<file path="config.mk">
export PLATFORM = ihp-sg13g2
export DESIGN_NAME = rst_seq
export DESIGN_NICKNAME = d
export VERILOG_FILES = /design/src/rtl/rst_seq_pkg.sv /design/src/rtl/rst_debounce.sv /design/src/rtl/rst_seq.sv
export SDC_FILE = /design/constraint.sdc
export NUM_CORES = 1
export LEC_CHECK = 0
export BUFFER_PORTS_ARGS = -buffer_cell sg13g2_buf_4
export CAP_MARGIN = 20
export CORE_MARGIN = 17
export CORE_UTILIZATION = 59
export DETAILED_ROUTE_END_ITERATION = 8
export PLACE_DENSITY = 0.88
export SYNTH_ARGS = -nofsm -noshare
export SYNTH_HDL_FRONTEND = slang
export SYNTH_SLANG_ARGS = --single-unit
</file>
<file path="constraint.sdc">
create_clock -name clk_i -period 1.5 [get_ports clk_i]
set_input_delay 0.15 -clock clk_i [delete_from_list [all_inputs] [get_ports clk_i]]
set_output_delay 0.15 -clock clk_i [all_outputs]
set_load 0.1 [all_outputs]
</file>
<file path="src/rtl/rst_seq_pkg.sv">
// Shared types and constants for the staged reset sequencer.
package rst_seq_pkg;

  typedef enum logic [1:0] {
    HOLD      = 2'd0,
    WAIT_LOCK = 2'd1,
    RELEASE   = 2'd2,
    RUN       = 2'd3
  } state_e;

  // Bit positions inside the sticky cause register.
  localparam int CausePor = 0;
  localparam int CauseBtn = 1;
  localparam int CausePll = 2;
  localparam int CauseSw  = 3;
  localparam int CauseW   = 4;

  // Largest of three values; sizes the shared sequencing counter.
  function automatic int max3(input int a, input int b, input int c);
    int m;
    m = (a > b) ? a : b;
    return (m > c) ? m : c;
  endfunction

endpackage

</file>
<file path="src/rtl/rst_debounce.sv">
// Button conditioning: 2-flop synchroniser, stability counter, debounced
// level and a single-cycle pulse on the debounced rising edge.
module rst_debounce #(
  parameter int DebounceCycles = 1024
) (
  input  logic clk_i,
  input  logic rst_i,
  input  logic btn_i,
  output logic btn_db,
  output logic btn_evt
);

  localparam int CntW = (DebounceCycles > 1) ? $clog2(DebounceCycles) : 1;
  localparam logic [CntW-1:0] CntLast = CntW'(DebounceCycles - 1);

  logic [1:0]      sync;
  logic [CntW-1:0] cnt;

  // Two-stage synchroniser for the asynchronous button input.
  // NOTE: every flop uses non-blocking assignments so all registers update
  // from pre-edge values, which is what makes the shift chain a real chain.
  always_ff @(posedge clk_i or posedge rst_i) begin
    if (rst_i) sync <= 2'b00;
    else       sync <= {sync[0], btn_i};
  end

  // Count consecutive cycles the synced value differs from the debounced
  // one; adopt it once it has differed for DebounceCycles cycles.
  always_ff @(posedge clk_i or posedge rst_i) begin
    if (rst_i) begin
      cnt     <= '0;
      btn_db  <= 1'b0;
      btn_evt <= 1'b0;
    end else begin
      btn_evt <= 1'b0;
      if (sync[1] == btn_db) begin
        cnt <= '0;
      end else if (cnt == CntLast) begin
        btn_db  <= sync[1];
        btn_evt <= sync[1];
        cnt     <= '0;
      end else begin
        cnt <= cnt + 1'b1;
      end
    end
  end

endmodule

</file>
<file path="src/rtl/rst_seq.sv">
// Staged reset sequencer: holds all domains in reset after any reset event,
// waits for a stable PLL lock, then releases the domains in index order
// with a fixed gap, recording the cause of the last reset.
module rst_seq
  import rst_seq_pkg::*;
#(
  parameter int NumDomains       = 4,
  parameter int HoldCycles       = 256,
  parameter int LockStableCycles = 64,
  parameter int StageGapCycles   = 16,
  parameter int DebounceCycles   = 1024
) (
  input  logic                  clk_i,
  input  logic                  rst_i,
  input  logic                  pll_locked_i,
  input  logic                  btn_i,
  input  logic                  sw_rst_req_i,
  input  logic                  cause_clr_i,
  output logic [NumDomains-1:0] rst_no,
  output logic                  done_o,
  output logic [CauseW-1:0]     cause_o
);

  localparam int CntW = $clog2(max3(HoldCycles, LockStableCycles, StageGapCycles) + 1);
  localparam int IdxW = (NumDomains > 1) ? $clog2(NumDomains) : 1;

  localparam logic [CntW-1:0] HoldLast = CntW'(HoldCycles - 1);
  localparam logic [CntW-1:0] LockLast = CntW'(LockStableCycles - 1);
  localparam logic [CntW-1:0] GapLast  = CntW'(StageGapCycles - 1);
  localparam logic [IdxW-1:0] IdxLast  = IdxW'(NumDomains - 1);

  if (NumDomains < 1 || HoldCycles < 1 || LockStableCycles < 1 ||
      StageGapCycles < 1 || DebounceCycles < 1) begin : g_param_check
    $error("rst_seq: every parameter must be >= 1");
  end

  state_e              state;
  logic [CntW-1:0]     cnt;
  logic [IdxW-1:0]     idx;
  logic [1:0]          lock_sync;
  logic                lock_s;
  logic                btn_db;
  logic                btn_evt;
  logic [CauseW-1:0]   ev_bits;
  logic                abort;

  rst_debounce #(
    .DebounceCycles(DebounceCycles)
  ) u_debounce (
    .clk_i  (clk_i),
    .rst_i  (rst_i),
    .btn_i  (btn_i),
    .btn_db (btn_db),
    .btn_evt(btn_evt)
  );

  // Two-stage synchroniser for the asynchronous PLL lock.
  always_ff @(posedge clk_i or posedge rst_i) begin
    if (rst_i) lock_sync <= 2'b00;
    else       lock_sync <= {lock_sync[0], pll_locked_i};
  end

  assign lock_s = lock_sync[1];

  // Decode this cycle's reset events; lock loss only counts once release
  // has begun.
  // NOTE: every output gets a default first so no path infers a latch.
  always_comb begin
    ev_bits           = '0;
    ev_bits[CauseBtn] = btn_evt;
    ev_bits[CauseSw]  = sw_rst_req_i;
    ev_bits[CausePll] = !lock_s && (state == RELEASE || state == RUN);
    abort             = |ev_bits;
  end

  // Sequencer state machine with registered reset outputs and cause log.
  always_ff @(posedge clk_i or posedge rst_i) begin
    if (rst_i) begin
      state   <= HOLD;
      cnt     <= '0;
      idx     <= '0;
      rst_no  <= '0;
      done_o  <= 1'b0;
      cause_o <= CauseW'(1 << CausePor);
    end else begin
      // A new event bit survives a clear in the same cycle.
      cause_o <= (cause_clr_i ? '0 : cause_o) | ev_bits;

      case (state)
        HOLD: begin
          if (abort) begin
            cnt <= '0;
          end else if (cnt == HoldLast && !btn_db) begin
            state <= WAIT_LOCK;
            cnt   <= '0;
          end else if (cnt != HoldLast) begin
            cnt <= cnt + 1'b1;
          end
        end

        WAIT_LOCK: begin
          if (abort) begin
            state <= HOLD;
            cnt   <= '0;
          end else if (!lock_s) begin
            cnt <= '0;
          end else if (cnt == LockLast) begin
            state <= RELEASE;
            cnt   <= '0;
          end else begin
            cnt <= cnt + 1'b1;
          end
        end

        RELEASE, RUN: begin
          if (abort) begin
            state  <= HOLD;
            cnt    <= '0;
            idx    <= '0;
            rst_no <= '0;
            done_o <= 1'b0;
          end else if (state == RELEASE) begin
            if (cnt == GapLast) begin
              rst_no[idx] <= 1'b1;
              cnt         <= '0;
              idx         <= idx + 1'b1;
              if (idx == IdxLast) begin
                state  <= RUN;
                done_o <= 1'b1;
              end
            end else begin
              cnt <= cnt + 1'b1;
            end
          end
        end

        default: state <= HOLD;
      endcase
    end
  end

endmodule

</file>
### Word-level counts from Yosys, hierarchy flattened

Index checks and enable logic that the tools add are counted.

* logic and storage cells: 91
* flip-flop bits (word level): 38
* bits of input ports: 6

* add/sub/neg operators: 3
* reduce and logical (&&, ||, !) cells: 17
* multiplexer cells: 37
* eq/ne operators: 18
* $lt $le $gt $ge: 2
* bitwise gates (word level): 3

Operator list (count)
* $mux W9: 9
* $pmux W9 S3: 1
* $mux W2: 12
* $mux W10: 2
* $mux W4: 4
* $ne A3 B3 Y1 const B: 5
* $add A10 B1 Y10 const B: 1
* $eq A10 B10 Y1 const B: 1
* $add A9 B1 Y9 const B: 1
* $eq A9 B4 Y1 const B: 1
* $eq A9 B6 Y1 const B: 1
* $eq A9 B8 Y1 const B: 1
* $ne A9 B8 Y1 const B: 1
* $or A4 B4 Y4: 2
* $mux W1: 7
* $reduce_and A7 Y1: 1
* $eq A2 B2 Y1 const B: 3
* $pmux W2 S3: 1
* $reduce_bool A2 Y1: 3
* $ne A2 B2 Y1 const B: 2
* $ne A4 B4 Y1 const B: 1
* $reduce_and A2 Y1: 2
* $reduce_and A4 Y1: 1
* $logic_and A1 B1 Y1: 3
* 13 further kinds: 14

### Logic depth before layout (Yosys ltp)

Gate-level depths: netlist of run 1.

* word-level depth: 8
* gate-level depth with buffers: 6
* gate-level depth less buffers: 4

### By module

A second synthesis of run 1 with hierarchy kept.

* cells, all modules: 188
* area, all modules: 3338.5 µm²

Modules (own cells, without submodules)
* rst_seq: cells each 131, instances 1, area an instance 2215.4 µm²
* rst_debounce: cells each 57, instances 1, area an instance 1123.1 µm²

### Worst setup path before layout of run 1

No wires, ideal clock.

* path type: reg2reg
* from: register u_debounce.cnt[0]
* to: register u_debounce.btn_db
* path slack: 0.460 ns
* library setup time: 0.122 ns
* arrival time: 0.918 ns
* clock period less this slack: 1.040 ns
* stages on the path, launching flop included: 5
* cells stage by stage: dfrbpq_1 -> and4_1 -> nand4_1 -> nor2_1 -> mux2_1

* cells in the longest elaborated chain, start to end: 2

Ends and longest elaborated chain
* start, declared: line rst_debounce.sv:17 `logic [CntW-1:0] cnt;`
* start signal, assigned: line rst_debounce.sv:43 `cnt <= cnt + 1'b1;`
* $eq A10 B10 Y1: line rst_debounce.sv:38 `end else if (cnt == CntLast) begin`
* $reduce_and A2 Y1 (no source line)
* end signal, assigned: line rst_debounce.sv:39 `btn_db <= sync[1];`
* end, declared: line rst_debounce.sv:9 `output logic btn_db,`

No other way between the ends.
A chain may end at the register's enable or synchronous reset.

### Final worst setup path of run 1

* from: register cnt[4]
* to: register cnt[4]

* cells in the longest elaborated chain, start to end: 5
* elaborated cells on any way between the ends: 18

Ends and longest elaborated chain
* start, declared: line rst_seq.sv:38 `logic [CntW-1:0] cnt;`
* start signal, assigned: line rst_seq.sv:97 `cnt <= cnt + 1'b1;`
* start signal, assigned: line rst_seq.sv:111 `cnt <= cnt + 1'b1;`
* start signal, assigned: line rst_seq.sv:132 `cnt <= cnt + 1'b1;`
* $add A9 B1 Y9 (tied with other cells): line rst_seq.sv:97, rst_seq.sv:111, rst_seq.sv:132
* $mux W9 (tied with other cells): line rst_seq.sv:123 `if (cnt == GapLast) begin`
* $mux W9 (on tied branches): line rst_seq.sv:122, rst_seq.sv:93, rst_seq.sv:105
* $mux W9 (on tied branches): line rst_seq.sv:116, rst_seq.sv:91, rst_seq.sv:102
* $pmux W9 S3: line rst_seq.sv:89 `case (state)`

Parallel ways exist; a longest one is shown, timed or not. The select of a mux whose other input is x is not followed.

==> reports/results.ini, run 1 <==
[worst_hold_path]
hold_end=cause_o[3]
whs_path_depth=2
holdCritStartpoint=sw_rst_req_i
hold_class=in -> reg

[floorplan]
ioPinCount=15
initial_core_util=0.6346
dieArea_um2=12270
placementRows=19
die_width_um=110.8
die-height_um=110.8
core-area_um2=5481
tapCellCount=0

[cts]
cts_resized=0
ctsLongestPathBuffers=2
cts_root_buf=buf_4
clock-sinks=38
htreeDepth=3
cts_tree=done
clk_latency_ns=0.22
cts.reportedPaths.clkPinSlew_ns=0.04
cts_buffers=9

[setup_path]
worstPathArrival_ns=1.46
critPathLaunchType=register
r2r-start=cnt[4]
cp-end-kind=register
r2r_end=cnt[4]
r2r_slack_ns=0.13
crit_fanout=8
cp_data_required_time_ns=1.59
reg2reg_depth=5
path_class=reg -> reg

[routing]
first_iter_violations=288
vias=1596
wl_um=5816
ant_nets=0
routed_via_density=6.791
dr.pass1.iters=4
wl_per_cell_um=24.75
drc_errors=0

[cells_and_area]
antenna_cells=0
fill_cells=231
multi_input_area_um2=1404
seq_area_um2=1862
drive_gt1_frac=0.1191
nNetsFinal=241
syn2layout_area_growth_pct=11.06
postLayoutCoreUtil=0.7047

[placed_design]
gp_congestion=0.4981
post-dp-hpwl_um=4236
port_buffers=14
post-place-ws_ns=0.1995

[synth]
synth_area_um2=3478
synthCells=200
ys_seq_elements=38
yosysMostFrequentCell=dfrbpq_1
synth_flop_cell=dfrbpq_1
synth_fp_nets=206
ys_top_cells_by_area=dfrbpq_1 (54%), a221oi_1 (3.8%), nor2_1 (3.8%), o21ai_1 (3.1%), inv_1 (3.0%)
postSynthAreaPerCell_um2=17.39
synth_top_cell_by_area=dfrbpq_1
synth.distinct_cells=31
synth_top_area_frac=0.5352
ys_seq_area_frac=0.5352
synth_common_cells=dfrbpq_1 (38), inv_1 (19), nor2_1 (18)
yosysWarnings=1

[timing]
drv_fanout=0
period_needed_ns=1.371
worstMarginPinSlew_ns=0.3153
timing.fmax_ghz=0.7292
slew_headroom=0.8743
hold_slack_ns=0.09252
finalMaxSlewViolations=0
skew_ns=0.005042
post-route-period-util=0.9142
setup_viol=0
hold_viol_final=0
fin_setup_tns_ns=0
setup_slack_ns=0.1287
rsz0062_at_grt=no

[pwr]
totalPowerFinal_mw=1.904
irDropWorstVdd_mv=5.055
p_switching_uw=275.4
p_int_mw=1.629
pwr-share-clk=0.233
swShare=0.1446
cellLeakagePower_nw=125.1
seqPwrFrac=0.731
pwr_density_cell_nw_per_um2=493.0
combPwrFrac=0.036

[global_routing]
antenna_found_initial=0
grt_pass1_wl_um=9504
gr-total-overflow=0
grt_max_degree=9
grt_pass1_vias=1530
grt_use_total=0.07014

[flow_run]
drv_cap=0

[run_status]
outcome=completed

[worst max-delay path, cell delays in order, from the launching register on]
cell and delay, ns:
dfrbpq_1 0.26, nand4_1 0.32, nor4_2 0.23, buf_1 0.22, a221oi_1 0.09, o21ai_1 0.11
[metrics by stage]
step	cell area (um^2)	std cells
6_report	3863	235
3_3_place_gp	3689	222
3_5_place_dp	3689	222
5_1_grt	3863	235
4_1_cts	3830	233
2_1_floorplan	3478	200
[worst max-delay path by stage]
stage,from,cells after the start,endpoint,slack [ns]
after floorplan,u_debounce.cnt[0],4,u_debounce.btn_db,0.46
after detailed placement,cnt[4],5,cnt[4],0.20
final,cnt[4],5,cnt[4],0.13
after global routing,cnt[4],5,cnt[4],0.04
after global placement,cnt[0],6,idx[0],0.30
after CTS,cnt[4],5,cnt[4],0.17
[power by group through the flow]
stage	sequential (mW)	combinational [mW]	clock, mW
6_report	1.39	0.0681	0.445
5_1_grt	1.39	0.0747	0.495
4_1_cts	1.39	0.0649	0.454
3_5_place_dp	1.41	0.0642	0
3_3_place_gp	1.40	0.0610	0
2_1_floorplan	1.41	0.0361	0
[what timing repair did]
item,4_1_cts,5_1_grt
hold buffers,0,2
endpoints found under the hold margin,0,2
setup buffers,0,0
[area by class of cell]
class | instances | area share
sequential | 38 | 0.4819
multi-input combinational | 135 | 0.3636
timing repair buffer | 32 | 0.09112
clock buffer | 9 | 0.03382
inverter | 19 | 0.02677
clock inverter | 2 | 0.002818
[cell usage in the layout, fill, tap and decap left out, types with 5 or more instances in the layout]
master	n
or2_1	5
a21oi_1	10
nand2_1	11
inv_1	21
buf_1	16
a21o_1	5
nor4_1	6
a221oi_1	9
nor2_1	18
dfrbpq_1	38
xor2_1	5
nor3_1	8
nand4_1	9
buf_4	23
nand3_1	11
o21ai_1	12
[logic make-up (layout without fill, tap and decap cells)]
logic type / count (synthesis) / in the layout / synth area share
simple gates: 88 / 88 / 0.2436
buf+inv: 27 / 62 / 0.06103
xor+xnor: 9 / 9 / 0.03756
compound gates: 37 / 37 / 0.1174
flops: 38 / 38 / 0.5352
mux: 1 / 1 / 0.005216
[flip-flops by register name, indices dropped and copies added, names as in the netlist]
name and flops:
lock_sync 2, u_debounce.sync 2, u_debounce.cnt 10, cause_o 4
done_o 1, rst_no 4, u_debounce.btn_db 1, u_debounce.btn_evt 1
cnt 9, state 2, idx 2
[layer usage]
layer / vias to the layer above / routed length (um) / global-route usage
Metal2: 699 / 3094 / 0.1952
Metal1: 808 / - / -
Metal4: 3 / 399 / 0.003911
Metal5: - / 9 / 0
Metal3: 86 / 2312 / 0.09507
Note: power is estimated with default switching activity, not from simulation.
==> run 2: changes to the inputs <==
--- a/config.mk
+++ b/config.mk
@@ -8,9 +8,9 @@
 export BUFFER_PORTS_ARGS = -buffer_cell sg13g2_buf_4
 export CAP_MARGIN = 20
 export CORE_MARGIN = 17
-export CORE_UTILIZATION = 59
+export CORE_UTILIZATION = 25
 export DETAILED_ROUTE_END_ITERATION = 8
-export PLACE_DENSITY = 0.88
+export PLACE_DENSITY = 0.47
 export SYNTH_ARGS = -nofsm -noshare
 export SYNTH_HDL_FRONTEND = slang
 export SYNTH_SLANG_ARGS = --single-unit
==> reports/results.ini, run 2 (synthesized netlist as in run 1, its figures left out) <==
[run_status]
outcome=completed

[cts]
htreeDepth=3  ; unchanged
cts_resized=0  ; unchanged
post_cts.repair.setup_buffers=0  ; unchanged
ctsLongestPathBuffers=2  ; unchanged
clk_latency_ns=0.23  ; about the same
cts_buffers=9  ; unchanged
cts_root_buf=buf_4
cts.reportedPaths.clkPinSlew_ns=0.04  ; about the same
cts_tree=done
cts_hold_buf=1  ; +1
clock-sinks=38  ; unchanged

[global_routing]
grt_pass1_vias=1555  ; +1.6%
antenna_found_initial=0  ; unchanged
top_usage_layer=Metal2
grt_use_total=0.03529  ; -0.03485
grt_max_degree=9  ; unchanged
gr-total-overflow=0  ; unchanged
metal3_usage=0.05726  ; -0.03781
grt_pass1_wl_um=9266  ; -2.5%
gr-usage-metal4=0.002955  ; -0.0009558
grtUsagemetal2=0.08452  ; -0.1106

[routing]
wl_metal4_um=191  ; -52%
drc_errors=0  ; unchanged
dr.pass1.iters=4  ; unchanged
ant_nets=0  ; unchanged
routed_via_density=6.417  ; -5.5%
vias=1508  ; -5.5%
wl_metal2_um=2930  ; -5.3%
wl_um=5591  ; -3.9%
first_iter_violations=68  ; -76%
wl_metal3_um=2469  ; +6.8%
wl_per_cell_um=23.79  ; -3.9%

[placed_design]
gp_congestion=0.4741  ; -4.8%
port_buffers=14  ; unchanged
post-dp-hpwl_um=4133  ; -2.4%
placed_area_um2=3690  ; about the same
dpl.cell_count=222  ; unchanged

[flow_run]
drv_cap=0  ; unchanged

[cells_and_area]
final_cell_mix=dfrbpq_1 (38), buf_4 (23), inv_1 (21)
final_common_cell=dfrbpq_1
nNetsFinal=241  ; unchanged
largest_reg_flops=10  ; unchanged
final_area_um2=3865  ; about the same
fill_cells=902  ; +290%
syn2layout_area_growth_pct=11.11  ; about the same
final_cells=235  ; unchanged
top_regs=u_debounce.cnt x10, cnt x9
regMostFlops=u_debounce.cnt
antenna_cells=0  ; unchanged
drive_gt1_frac=0.1234  ; +0.004255

[timing]
rsz0062_at_grt=no
drv_fanout=0  ; unchanged
fin_setup_tns_ns=0  ; unchanged
finalMaxSlewViolations=0  ; unchanged
timing.fmax_ghz=0.8166  ; +12%
skew_ns=0.004942  ; -0.00009944 ns
hold_viol_final=0  ; unchanged
setup_viol=0  ; unchanged
slew_headroom=0.8840  ; +0.009703
worstMarginPinSlew_ns=0.2910  ; -0.02433 ns
period_needed_ns=1.225  ; -0.1467 ns
post-route-period-util=0.8164  ; -0.09779

[floorplan]
placementRows=30  ; +11
tapCellCount=0  ; unchanged
die-height_um=152.0  ; +37%
dieArea_um2=23090  ; +88%
die_width_um=152.0  ; +37%
core-area_um2=13340  ; +140%
initial_core_util=0.2608  ; -0.3737
ioPinCount=15  ; unchanged

[worst_hold_path]
hold_class=in -> reg

[setup_path]
worstPathArrival_ns=1.32  ; -0.14 ns
cp_data_required_time_ns=1.60  ; about the same
path_class=reg -> reg
crit_fanout=8  ; unchanged
critPathLaunchType=register
cp-end-kind=register
r2r_slack_ns=0.28  ; +0.15 ns

[pwr]
pwr_density_cell_nw_per_um2=494.3  ; +0.27%
cellLeakagePower_nw=605.5  ; +380%
irDropWorstVdd_mv=2.854  ; -44%

-- run 2: cell types whose count changed in the layout (fill, tap and decap cells not counted) --
| cell | before | now |
|---|---|---|
| buf_1 | 16 | 15 |
| buf_2 | 0 | 1 |
-- run 2: final timing paths --
check                        startpoint            to  cells past startpoint
min in group asynchronous         rst_i    cause_o[0]                      2
setup reg to reg                 cnt[0]        cnt[5]                      6
hold / removal             sw_rst_req_i    cause_o[3]                      2
setup / recovery                 cnt[0]        cnt[5]                      6
hold reg to reg            lock_sync[0]  lock_sync[1]                      0
max in group asynchronous         rst_i        cnt[5]                      3
-- run 2: cell type report --
cell class              count  area [um^2]  area share
clock buffers               9        130.6     0.03380
multi-input cells         135         1404      0.3634
clock inverters             2        10.89    0.002817
repair buffers             32        353.8     0.09155
inverters                  19        103.4     0.02676
flip-flops and latches     38         1862      0.4817
-- run 2: metrics by stage --
stage | power, mW | setup slack, ns | utilization | hold slack [ns]
finish | 1.910 | 0.2754 | 0.2898 | 0.1015
floorplan | 1.446 | 0.4596 | - | 0.1822
detailed placement | 1.471 | 0.3025 | 0.2767 | 0.1876
global placement | 1.472 | 0.3036 | 0.2767 | 0.1844
global route | 1.982 | 0.1338 | 0.2898 | 0.07563
CTS | 1.930 | 0.2861 | 0.2886 | 0.00006765
-- run 2: layer usage --
metal   vias to the layer above  part of all wire
Metal1                      809                 -
Metal2                      671              0.52
Metal3                       28              0.44
Metal4                        0             0.034
Metal5                        -                 0
-- run 2: worst max-delay path, stage by stage, from the launching register on --
cell	delay [ns]
dfrbpq_1	0.23
nand4_1	0.14
buf_1	0.18
nor4_2	0.18
buf_1	0.18
a221oi_1	0.08
o21ai_1	0.10
-- run 2: power by group --
| part | internal, mW | switching, mW |
|---|---|---|
| clock | 0.224 | 0.229 |
| combinational | 0.0256 | 0.0419 |
| sequential | 1.38 | 0.0104 |
